==> src/rtl/comp_seq.sv <==
`default_nettype none
// ============================================================================
// Module      : comp_seq
// Description : Digit-serial magnitude comparator. Compares two WIDTH-bit
//               operands DIGIT bits per clock, most significant digit first.
//               It stops at the first differing digit. Signed compares are
//               reduced to unsigned ones by inverting the sign bit of both
//               operands when they are captured (offset-binary).
// Revision    : 1.0 - initial release
// ----------------------------------------------------------------------------
// Parameters
//   WIDTH     : operand width in bits; must be a multiple of DIGIT
//   DIGIT     : bits examined per clock
// Ports
//   clk       : single clock, rising edge
//   rst       : synchronous active-high reset
//   start     : request a comparison (honoured only while idle)
//   is_signed : 1 = two's-complement compare, 0 = unsigned
//   a, b      : operands, sampled on the accepting edge only
//   busy      : high while a comparison is in progress
//   done      : one-cycle pulse marking a new result
//   y         : {a<b, a>b, a==b}; 000 only between reset and first result
//   cycles    : digits examined for the last result
// ============================================================================
module comp_seq #(
    parameter int WIDTH = 10,
    parameter int DIGIT = 2
) (
    input  logic                              clk,
    input  logic                              rst,
    input  logic                              start,
    input  logic                              is_signed,
    input  logic [WIDTH-1:0]                  a,
    input  logic [WIDTH-1:0]                  b,
    output logic                              busy,
    output logic                              done,
    output logic [2:0]                        y,
    output logic [$clog2(WIDTH/DIGIT):0]      cycles
);

    localparam int NDIG = WIDTH / DIGIT;
    localparam int CW   = $clog2(NDIG) + 1;
    localparam int KW   = (NDIG > 1) ? $clog2(NDIG) : 1;

    // Result encodings for y.
    localparam logic [2:0] Y_EQ = 3'b001;
    localparam logic [2:0] Y_GT = 3'b010;
    localparam logic [2:0] Y_LT = 3'b100;

    // Reject parameter sets that would leave a partial digit.
    if ((WIDTH % DIGIT) != 0 || DIGIT < 1 || WIDTH < 2) begin : g_bad_params
        $error("comp_seq: WIDTH must be a multiple of DIGIT");
    end

    typedef enum logic [0:0] {
        ST_IDLE = 1'b0,
        ST_CMP  = 1'b1
    } state_t;

    state_t              state_q;
    logic [WIDTH-1:0]    a_q;
    logic [WIDTH-1:0]    b_q;
    logic [KW-1:0]       k_q;
    logic                busy_q;
    logic                done_q;
    logic [2:0]          y_q;
    logic [CW-1:0]       cycles_q;

    // Inverting the sign bit maps two's complement onto offset binary, so
    // the digit walk below only ever has to order unsigned values.
    // The flip is folded into the stored operands, so is_signed itself
    // never needs to be kept.
    logic [WIDTH-1:0]    sign_flip;
    assign sign_flip = {is_signed, {(WIDTH-1){1'b0}}};

    // Split the captured operands into digits so the walk can index them.
    logic [DIGIT-1:0]    a_dig [NDIG];
    logic [DIGIT-1:0]    b_dig [NDIG];

    for (genvar gi = 0; gi < NDIG; gi++) begin : g_digit
        assign a_dig[gi] = a_q[gi*DIGIT +: DIGIT];
        assign b_dig[gi] = b_q[gi*DIGIT +: DIGIT];
    end

    logic [DIGIT-1:0]    a_sel;
    logic [DIGIT-1:0]    b_sel;
    logic                dig_ne;
    logic                dig_gt;
    logic                k_zero;

    always_comb begin
        a_sel  = a_dig[k_q];
        b_sel  = b_dig[k_q];
        dig_ne = (a_sel != b_sel);
        dig_gt = (a_sel >  b_sel);
        k_zero = (k_q == '0);
    end

    // ------------------------------------------------------------------
    // Control FSM with registered outputs. busy is set on the accepting
    // edge and cleared on the result edge. done is set only on the result
    // edge, so the two are never high together.
    // ------------------------------------------------------------------
    always_ff @(posedge clk) begin
        if (rst) begin
            state_q  <= ST_IDLE;
            a_q      <= '0;
            b_q      <= '0;
            k_q      <= '0;
            busy_q   <= 1'b0;
            done_q   <= 1'b0;
            y_q      <= '0;
            cycles_q <= '0;
        end else begin
            done_q <= 1'b0;
            case (state_q)
                ST_IDLE: begin
                    // Also reached in the done cycle, which lets a new
                    // start go back-to-back with the previous result.
                    if (start) begin
                        a_q     <= a ^ sign_flip;
                        b_q     <= b ^ sign_flip;
                        k_q     <= KW'(NDIG - 1);
                        busy_q  <= 1'b1;
                        state_q <= ST_CMP;
                    end
                end

                ST_CMP: begin
                    if (dig_ne) begin
                        // First differing digit decides; stop early.
                        y_q      <= dig_gt ? Y_GT : Y_LT;
                        cycles_q <= CW'(NDIG - int'(k_q));
                        busy_q   <= 1'b0;
                        done_q   <= 1'b1;
                        state_q  <= ST_IDLE;
                    end else if (!k_zero) begin
                        k_q <= k_q - KW'(1);
                    end else begin
                        // All digits matched.
                        y_q      <= Y_EQ;
                        cycles_q <= CW'(NDIG);
                        busy_q   <= 1'b0;
                        done_q   <= 1'b1;
                        state_q  <= ST_IDLE;
                    end
                end

                default: begin
                    state_q <= ST_IDLE;
                    busy_q  <= 1'b0;
                end
            endcase
        end
    end

    assign busy   = busy_q;
    assign done   = done_q;
    assign y      = y_q;
    assign cycles = cycles_q;

    // ------------------------------------------------------------------
    // Design invariants
    // ------------------------------------------------------------------
    a_busy_done_excl: assert property (@(posedge clk) disable iff (rst)
        !(busy_q && done_q));

    a_k_in_range: assert property (@(posedge clk) disable iff (rst)
        (state_q == ST_CMP) |-> (int'(k_q) < NDIG));

    a_busy_tracks_state: assert property (@(posedge clk) disable iff (rst)
        busy_q == (state_q == ST_CMP));

endmodule

`default_nettype wire
==> config.mk <==
export PLATFORM = asap7
export DESIGN_NAME = comp_seq
export DESIGN_NICKNAME = d
export VERILOG_FILES = /design/src/rtl/comp_seq.sv
export SDC_FILE = /design/constraint.sdc
export NUM_CORES = 1
export LEC_CHECK = 0
export BUFFER_PORTS_ARGS = -buffer_cell BUFx4_ASAP7_75t_R
export CORE_UTILIZATION = 38
export CORNER = TC
export CTS_CLUSTER_DIAMETER = 30
export DETAILED_ROUTE_END_ITERATION = 7
export SLEW_MARGIN = 20
export SYNTH_ARGS = -nofsm -noshare
export SYNTH_HDL_FRONTEND = slang
export SYNTH_SLANG_ARGS = --single-unit
==> constraint.sdc <==
# times in ps, capacitances in fF
create_clock -name clk -period 400 [get_ports clk]
set_input_delay 80 -clock clk [delete_from_list [all_inputs] [get_ports clk]]
set_output_delay 80 -clock clk [all_outputs]
set_load 5 [all_outputs]
After elaboration in Yosys (flattened, before gate mapping)

Index checks and enable logic that the tools add are counted.

Register bits: 33
Bits of input ports: 24
Word-level logic and storage cells: 53

Reduce and logical (&&, ||, !) cells: 7
Add/subtract/negate cells: 2
Bitwise operators: 4
$lt $le $gt $ge: 2
Equality and inequality tests: 5
Muxes and demuxes: 25

Operators with widths:

| cell                | count |
|---|---|
| $xor 10x10->10      | 2 |
| $mux 3              | 6 |
| $bmux 2 s3          | 2 |
| $mux 1              | 8 |
| $mux 2              | 4 |
| $mux 4              | 2 |
| $ne 2x2->1 const B  | 3 |
| $pmux 3 s2          | 1 |
| $reduce_and 2->1    | 3 |
| $ge 4x4->1 const B  | 1 |
| $not 3->4           | 1 |
| $pmux 1 s2          | 2 |
| $sub 3x3->4 const A | 1 |
| $logic_not 3->1     | 1 |
| $ne 3x1->1 const B  | 1 |
| $reduce_and 3->1    | 1 |
| $sub 3x1->3 const B | 1 |
| $gt 2x2->1          | 1 |
| $ne 2x2->1          | 1 |
| $reduce_bool 2->1   | 1 |
| $reduce_or 2->1     | 1 |
| $not 1->1           | 1 |

Logic depth before layout (Yosys ltp)

Gate-level depths: netlist of run 1.

Depth in word-level cells: 7
Gate-level depth with buffers: 7
Gate-level depth less buffers: 6

Worst setup path after synthesis of run 1

Ideal clock, no wire load.

Kind: flip-flop to flip-flop
Start point: reg k_q[0]
End point: reg cycles_q[2] (netlist: cycles[2])
Cell stages (with the launch flop): 8
Required time: 380.7 ps
Buffers on the path: 1
Arrival time: 277.7 ps
Slack: 103.0 ps
Path through: DFFHQNx1 BUFx6f AND2x4 AO211x2 OA211x2 XOR2x2 AO31x2 AO211x2

Word-level cells in the longest chain between the ends: 7
Elaborated cells between the ends (all ways): 13

RTL lines:

| what                                           | line   | source |
|---|---|---|
| from (decl)                                    | 63     | `logic [KW-1:0] k_q;` |
| from (signal assigned)                         | 123    | `k_q <= KW'(NDIG - 1);` |
| from (signal assigned)                         | 138    | `k_q <= k_q - KW'(1);` |
| $not 3->4 (implied by the code)                | 92, 93 |  |
| $bmux 2 s3, on equally long branches           | 92, 93 |  |
| $mux 2, on equally long branches (2 in series) | 92, 93 |  |
| $ne 2x2->1                                     | 94     | `dig_ne = (a_sel != b_sel);` |
| $reduce_bool 2->1 (no source line)             | -      |  |
| $reduce_and 2->1 (no source line)              | -      |  |
| to (signal assigned)                           | 133    | `cycles_q <= CW'(NDIG - int'(k_q));` |
| to (signal assigned)                           | 142    | `cycles_q <= CW'(NDIG);` |
| to (decl)                                      | 67     | `logic [CW-1:0] cycles_q;` |

Several ways; a longest one is shown, not always the timed one. The select of a mux whose other input is x is not followed.
A chain may end at the register's enable or synchronous reset.

Worst setup path after layout of run 1

Same ends and word-level chain as after synthesis.

==> flow_summary.ini, run 1 <==
[die]
ioPinCount = 33
die-area_um2 = 102
core_area_um2 = 63.0
rows = 29
die_w_um = 10.1
floorplan.initialDensity_pct = 39.6
fp.dieH_um = 10.1

[setup_path]
crit_arrival_ps = 384
critPathMaxFanout = 12
end_kind = register
path_class = register to register
required_ps = 440
worstSetupStartpointType = register

[place]
dp_hpwl_um = 320
numPortBuffers = 31
place_inst = 255
gp_congestion = 0.513

[finish]
multi_input_comb_area_um2 = 13.5
layout_common_cells = DFFHQNx1, BUFx4, OA211x2
drive_above_1_share_pct = 49.0
fin_cells = 262
antennaDiodeCount = 0
fin_nets = 228
nFillCells = 315
layout_commonest_cell = DFFHQNx1
regArea_um2 = 9.33
syn2layout_area_growth_pct = 16.9

[detailed_routing]
drcViolationCount = 0
wl_m4_um = 29
dr_wl_m3_um = 199
wl_per_cell_um = 1.59
wl_m2_um = 168
totalWireLength_um = 417
first_pass_iters = 2
antenna_left = 0
route.vias.total = 1605
drtIter0Drc = 36
viasPerCell = 6.13
top_layer_used = M5

[synth]
syn_inst = 177
synth_nets = 201
ys_ff_latch = 32
syn_area_per_cell_um2 = 0.141
netlist_area_um2 = 24.9
async_reset_ff_share_pct = 0
ys_seq_area_share_pct = 37.4
yosys_warnings = 1
synth_ff_type = DFFHQNx1
yosysUniqueCellTypes = 34

[global_route]
grt_max_degree = 33
grt_pass1_wl_um = 698
gr-total-overflow = 0
grt_pass1_vias = 1606
grt.total_usage_pct = 5.45

[timing]
fin_skew_ps = 4.41
fmax_mhz = 2910
period_minus_slack_ps = 344
fin_crit_sh_pct = 86.0
finalHoldViolations = 0
tns_ps = 0
max_slew_margin_pct = 54.4
setup_violations = 0
slew_violations = 0
worst_slew_pin_slew_ps = 146
rsz0062_at_grt = false

[clock_tree]
cts-hold-fix-buffers = 0
htreeDepth = 2
cts_setup_buffers = 0
clockRootBuffer = BUFx2
cts_resized = 0
cts_buffers = 5
cts_sinks = 32
clk_pin_slew_worst_paths_ps = 28
cts_buffer_depth = 2
clock_latency_ps = 51
cts_tree = built

[power_and_ir_drop]
p_per_area_nw_per_um2 = 7830
power_mw = 0.228
power.leakage_nw = 24.3
ir_drop_uv = 1610

[status]
status = completed

[job]
drv_cap = 0

[worst_hold_path]
worstHoldPathType = primary input to register
==> critical path, stage by stage, from the launching register on <==
cell	delay (ps)
DFFHQNx1	99
INVx2	45
AO211x2	31
OA211x2	45
XOR2x2	47
AO31x2	33
AO211x2	33
==> sequential cells by signal, indices dropped and copies added, names as in the netlist <==
signal and flops:
b_q 10, a_q 10, busy 1, y 3, k_q 3, state_q 1
done 1, cycles 3
==> synth_stat cells, drive strengths merged (3+ instances only) <==
cell    instances  area, um2
AO21            5      0.437
OA21            4      0.408
OR3             6      0.525
OA31            3      0.656
AND2           11       1.08
BUF            12       1.33
DFFHQN         32       9.33
INV            16      0.714
AND3            3      0.262
OA211          24       2.80
AO211           4      0.933
XOR2            4      0.642
NAND2          25       2.30
NOR2            8      0.700
==> through the flow <==
| step | worst slack (ps) | instance area (um2) | util, % | hold WS (ps) |
|---|---|---|---|---|
| after floorplan | 103 | 24.9 | - | 58.3 |
| after detailed placement | 55.0 | 28.6 | 45.3 | 62.5 |
| final | 56.0 | 29.2 | 46.3 | 52.2 |
| after global routing | 44.8 | 29.2 | 46.3 | 48.7 |
| after CTS | 55.7 | 29.2 | 46.3 | 51.0 |
| after global placement | 61.2 | 28.6 | 45.3 | 62.9 |
==> area by class of cell <==
cell class | instances | share of cell area [%]
multi-input combinational | 116 | 46.4
tap | 58 | 5.80
tie | 1 | 0.150
timing repair buffer | 32 | 11.2
sequential | 32 | 32.0
clock buffer | 7 | 2.05
inverter | 16 | 2.45
==> final timing paths <==
path                     startpoint                      to  slack, ps  cells past startpoint
min                             rst     k_q[0]$_SDFFE_PP0P_         52                      2
min reg2reg  cycles[0]$_SDFFE_PP0P_  cycles[0]$_SDFFE_PP0P_         63                      1
max reg2reg     k_q[0]$_SDFFE_PP0P_  cycles[2]$_SDFFE_PP0P_         56                      6
max             k_q[0]$_SDFFE_PP0P_  cycles[2]$_SDFFE_PP0P_         56                      6
==> routing by layer <==
layer / track usage [%] / vias up
M1: - / 659
M2: 11.1 / 864
M3: 10.8 / 65
M4: 2.60 / 17
M5: 2.16 / 0
M6: 0 / 0
M7: 0 / -
==> cells by family (layout without fill, tap and decap cells) <==
group / count (synthesis) / in the layout / synth area share (%)
simple gates: 57 / 57 / 21.3
compound gates: 51 / 51 / 27.9
flops: 32 / 32 / 37.4
buf+inv: 28 / 55 / 8.18
xor+xnor: 6 / 6 / 3.97
fa+ha+maj: 2 / 2 / 1.05
other cells: 1 / 1 / 0.175
==> where the power goes <==
group / switching (mW) / total (mW) / leakage (nW) / internal, mW
sequential: 0.00728 / 0.112 / 7.21 / 0.104
clock: 0.0308 / 0.0527 / 0.614 / 0.0218
combinational: 0.0310 / 0.0641 / 16.5 / 0.0331
No activity file was read; power rests on OpenSTA's default activity.
==> run 2, diff against run 1 <==
- clock period: 400 -> 380 ps (I/O delays scaled with it)
==> flow_summary.ini, run 2 (same netlist as run 1, synthesis figures left out) <==
[worst_hold_path]
worstHoldPathType = primary input to register
hold_end = k_q[0]$_SDFFE_PP0P_
hold_path_depth = 2
worstHoldStart = rst

[job]
drv_cap = 0

[timing]
fmax_mhz = 2970
setup_violations = 0
fin_crit_sh_pct = 88.5
tns_ps = 0
fin_skew_ps = 5.14
period_minus_slack_ps = 336
finalHoldViolations = 0
worst_slew_pin_slew_ps = 145
slew_violations = 0
rsz0062_at_grt = false
setup_slack_ps = 43.8
max_slew_margin_pct = 54.7

[die]
fp.dieH_um = 10.1
rows = 29
die_w_um = 10.1
floorplan.initialDensity_pct = 39.6
core_area_um2 = 63.0
die-area_um2 = 102
ioPinCount = 33

[detailed_routing]
viasPerCell = 6.00
wl_per_cell_um = 1.55
drtIter0Drc = 35
totalWireLength_um = 410
route.vias.total = 1585
antenna_left = 0
first_pass_iters = 2
drcViolationCount = 0

[power_and_ir_drop]
power.leakage_nw = 25.2
p_seq_share_pct = 44.0
pwr-share-clk_pct = 30.5
combPwrFrac_pct = 25.5
switching_share_pct = 28.1
power.switching_mw = 0.0749
power_mw = 0.266
p_int_mw = 0.192
p_per_area_nw_per_um2 = 8970
ir_drop_uv = 2640

[place]
gp_congestion = 0.514
dp_hpwl_um = 318
dpl_worst_slack_ps = 41.2
dpl_cell_area_um2 = 28.7
numPortBuffers = 31

[setup_path]
path_class = register to register
r2r-end = cycles[2]$_SDFFE_PP0P_
r2r-start = k_q[0]$_SDFFE_PP0P_
r2r_cells = 6
crit_arrival_ps = 380
critPathMaxFanout = 10
r2r_slack_ps = 44
end_kind = register
required_ps = 424
worstSetupStartpointType = register

[finish]
reg.largest.list = a_q x10, b_q x10
fin_util_pct = 47.1
drive_above_1_share_pct = 49.5
fin_nets = 229
antennaDiodeCount = 0
fin_area_um2 = 29.7
syn2layout_area_growth_pct = 19.1
layout_commonest_cell = DFFHQNx1
layout_common_cells = DFFHQNx1, BUFx4, OA211x2
nFillCells = 325

[clock_tree]
cts_buffers = 5
clock_latency_ps = 52
clockRootBuffer = BUFx2
cts-hold-fix-buffers = 0
cts_buffer_depth = 2
cts_setup_buffers = 0
htreeDepth = 2
cts_tree = built
cts_sinks = 32
clk_pin_slew_worst_paths_ps = 31
cts_resized = 0

[status]
status = completed

[global_route]
grt.total_usage_pct = 5.34
grt_pass1_vias = 1600
grt_max_degree = 33
grt_pass1_wl_um = 693
gr-total-overflow = 0
==> run 2: through the flow <==
step / hold slack [ps] / cells
finish: 45.8 / 264
global route: 42.5 / 264
CTS: 44.6 / 264
detailed placement: 61.3 / 256
global placement: 62.9 / 256
floorplan: 58.3 / 177
==> run 2: layout make-up <==
class,instances,area (um2),share of cell area [%]
Sequential cell,32,9.33,31.4
Timing Repair Buffer,33,3.40,11.4
Clock buffer,8,0.991,3.34
Inverter,16,0.714,2.41
Multi-Input combinational cell,116,13.5,45.6
Tie cell,1,0.0437,0.147
Tap cell,58,1.69,5.69
==> run 2: power groups by stage <==
stage	sequential, mW	clock (mW)	combinational, mW
floorplan	0.119	0	0.0585
global placement	0.122	0	0.0674
detailed placement	0.122	0	0.0682
CTS	0.117	0.0822	0.0684
global route	0.118	0.0851	0.0712
finish	0.117	0.0812	0.0680
==> run 2: worst max path at each step <==
stage                         from  cells after the start                     end
3_5_place_dp   k_q[0]$_SDFFE_PP0P_                      6  cycles[2]$_SDFFE_PP0P_
5_1_grt        k_q[0]$_SDFFE_PP0P_                      6  cycles[2]$_SDFFE_PP0P_
2_1_floorplan  k_q[0]$_SDFFE_PP0P_                      7  cycles[2]$_SDFFE_PP0P_
3_3_place_gp   k_q[0]$_SDFFE_PP0P_                      6  cycles[2]$_SDFFE_PP0P_
6_report       k_q[0]$_SDFFE_PP0P_                      6  cycles[2]$_SDFFE_PP0P_
4_1_cts        k_q[0]$_SDFFE_PP0P_                      6  cycles[2]$_SDFFE_PP0P_
==> run 2: metal layers <==
metal | up-vias | wire length [um] | track usage, %
M4 | 18 | 34 | 2.60
M2 | 832 | 162 | 11.0
M7 | - | 0 | 0
M1 | 661 | - | -
M5 | 0 | 20 | 2.11
M6 | 0 | 0 | 0
M3 | 74 | 192 | 10.5
==> run 2: critical path: stages (launching register included) <==
cell	delay, ps
DFFHQNx1	91
INVx2	47
AOI211x1	27
AO221x2	49
XOR2x2	46
AO31x2	33
AO211x2	33
==> run 3, diff against run 2 <==
- CORE_ASPECT_RATIO: unset -> 0.7
==> flow_summary.ini, run 3 (same netlist as run 1, synthesis figures left out) <==
[status]
status = completed

[timing]
max_slew_margin_pct = 54.4
fin_crit_sh_pct = 88.6
fmax_mhz = 2970
rsz0062_at_grt = false
worst_slew_pin_slew_ps = 146
setup_violations = 0
slew_violations = 0
setup_slack_ps = 43.2
holdWs_ps = 47.3
period_minus_slack_ps = 337
fin_skew_ps = 5.43
tns_ps = 0
finalHoldViolations = 0

[setup_path]
critPathMaxFanout = 7
r2r_slack_ps = 43
path_buf_inv = 1
crit_chain = BUFx3 > NAND2x2 > OR3x1 > OA211x2 > XOR2x2 > AO31x2 > AO211x2
crit_arrival_ps = 375
cpPeakStageDelay_ps = 78
end_kind = register
required_ps = 418
path_class = register to register
cp_slowest_cell = DFFHQNx1
crit_family = compound AO/OA/AOI/OAI gates
worstSetupStartpointType = register

[clock_tree]
clockRootBuffer = BUFx2
cts_tree = built
clk_pin_slew_worst_paths_ps = 30
cts_setup_buffers = 0
cts_sinks = 32
cts_resized = 0
htreeDepth = 2
cts_buffer_depth = 2
cts_buffers = 5
cts-hold-fix-buffers = 0
clock_latency_ps = 51

[place]
dpl_cell_area_um2 = 28.4
dp_hpwl_um = 341
gp_congestion = 0.540
numPortBuffers = 31
dpl_worst_slack_ps = 47.3

[detailed_routing]
totalWireLength_um = 443
drtIter0Drc = 17
route.vias.total = 1609
wl_per_cell_um = 1.74
drcViolationCount = 0
first_pass_iters = 3
viasPerCell = 6.31
antenna_left = 0

[finish]
layout_commonest_cell = DFFHQNx1
reg.largest.list = a_q x10, b_q x10
layout_common_cells = DFFHQNx1, BUFx4, OA211x2
syn2layout_area_growth_pct = 16.9
antennaDiodeCount = 0
fin_nets = 230
drive_above_1_share_pct = 49.8
fin_area_um2 = 29.2

[global_route]
grt.total_usage_pct = 5.75
grt_pass1_wl_um = 752
grt_max_degree = 27
grt_pass1_vias = 1582
gr-total-overflow = 0

[die]
die-area_um2 = 103
die_w_um = 11.7
ioPinCount = 33
fp.dieH_um = 8.78
floorplan.initialDensity_pct = 40.1
rows = 24
core_area_um2 = 62.3

[worst_hold_path]
worstHoldPathType = primary input to register

[power_and_ir_drop]
p_per_area_nw_per_um2 = 8500
power.leakage_nw = 24.8
ir_drop_uv = 2310

[job]
drv_cap = 0
run 3: changes by cell type in the layout (fill, tap and decap cells not counted):
| cell | previous run | this run |
|---|---|---|
| BUFx10 | 0 | 1 |
| BUFx4f | 1 | 0 |
| INVx3 | 0 | 1 |
| BUFx3 | 1 | 3 |
| BUFx24 | 1 | 0 |
| BUFx6f | 1 | 0 |
run 3: routing by layer:
layer / part of all wire, % / global-route usage, % / wire length (um)
M6: 0 / 0 / 0
M4: 7.4 / 2.48 / 33
M2: 46 / 14.0 / 203
M7: 0 / 0 / 0
M3: 43 / 9.76 / 190
M5: 3.4 / 1.99 / 15
run 3: final cells by class:
class / count / area (um2)
clock buffers: 7 / 0.642
inverters: 16 / 0.714
multi-input cells: 116 / 13.5
flip-flops and latches: 32 / 9.33
clock inverters: 1 / 0.0729
well taps: 48 / 1.40
tie cells: 1 / 0.0437
fillers: 310 / 33.1
repair buffers: 34 / 3.43
run 3: stage by stage:
step	power [mW]	std cells	util, %
global placement	0.189	247	45.7
floorplan	0.177	177	-
CTS	0.249	255	46.8
global route	0.255	255	46.8
detailed placement	0.190	247	45.7
finish	0.248	255	46.8
run 3: final timing paths:
path                                              from                     end  cells after the start
worst max register to register     k_q[0]$_SDFFE_PP0P_  cycles[2]$_SDFFE_PP0P_                      7
worst max-delay path               k_q[0]$_SDFFE_PP0P_  cycles[2]$_SDFFE_PP0P_                      7
worst min-delay path                               rst     k_q[0]$_SDFFE_PP0P_                      2
worst min register to register  cycles[0]$_SDFFE_PP0P_  cycles[0]$_SDFFE_PP0P_                      1
run 3: power breakdown:
group | internal (mW) | switching, mW
combinational | 0.0351 | 0.0336
clock | 0.0280 | 0.0340
sequential | 0.110 | 0.00752
total | 0.173 | 0.0751
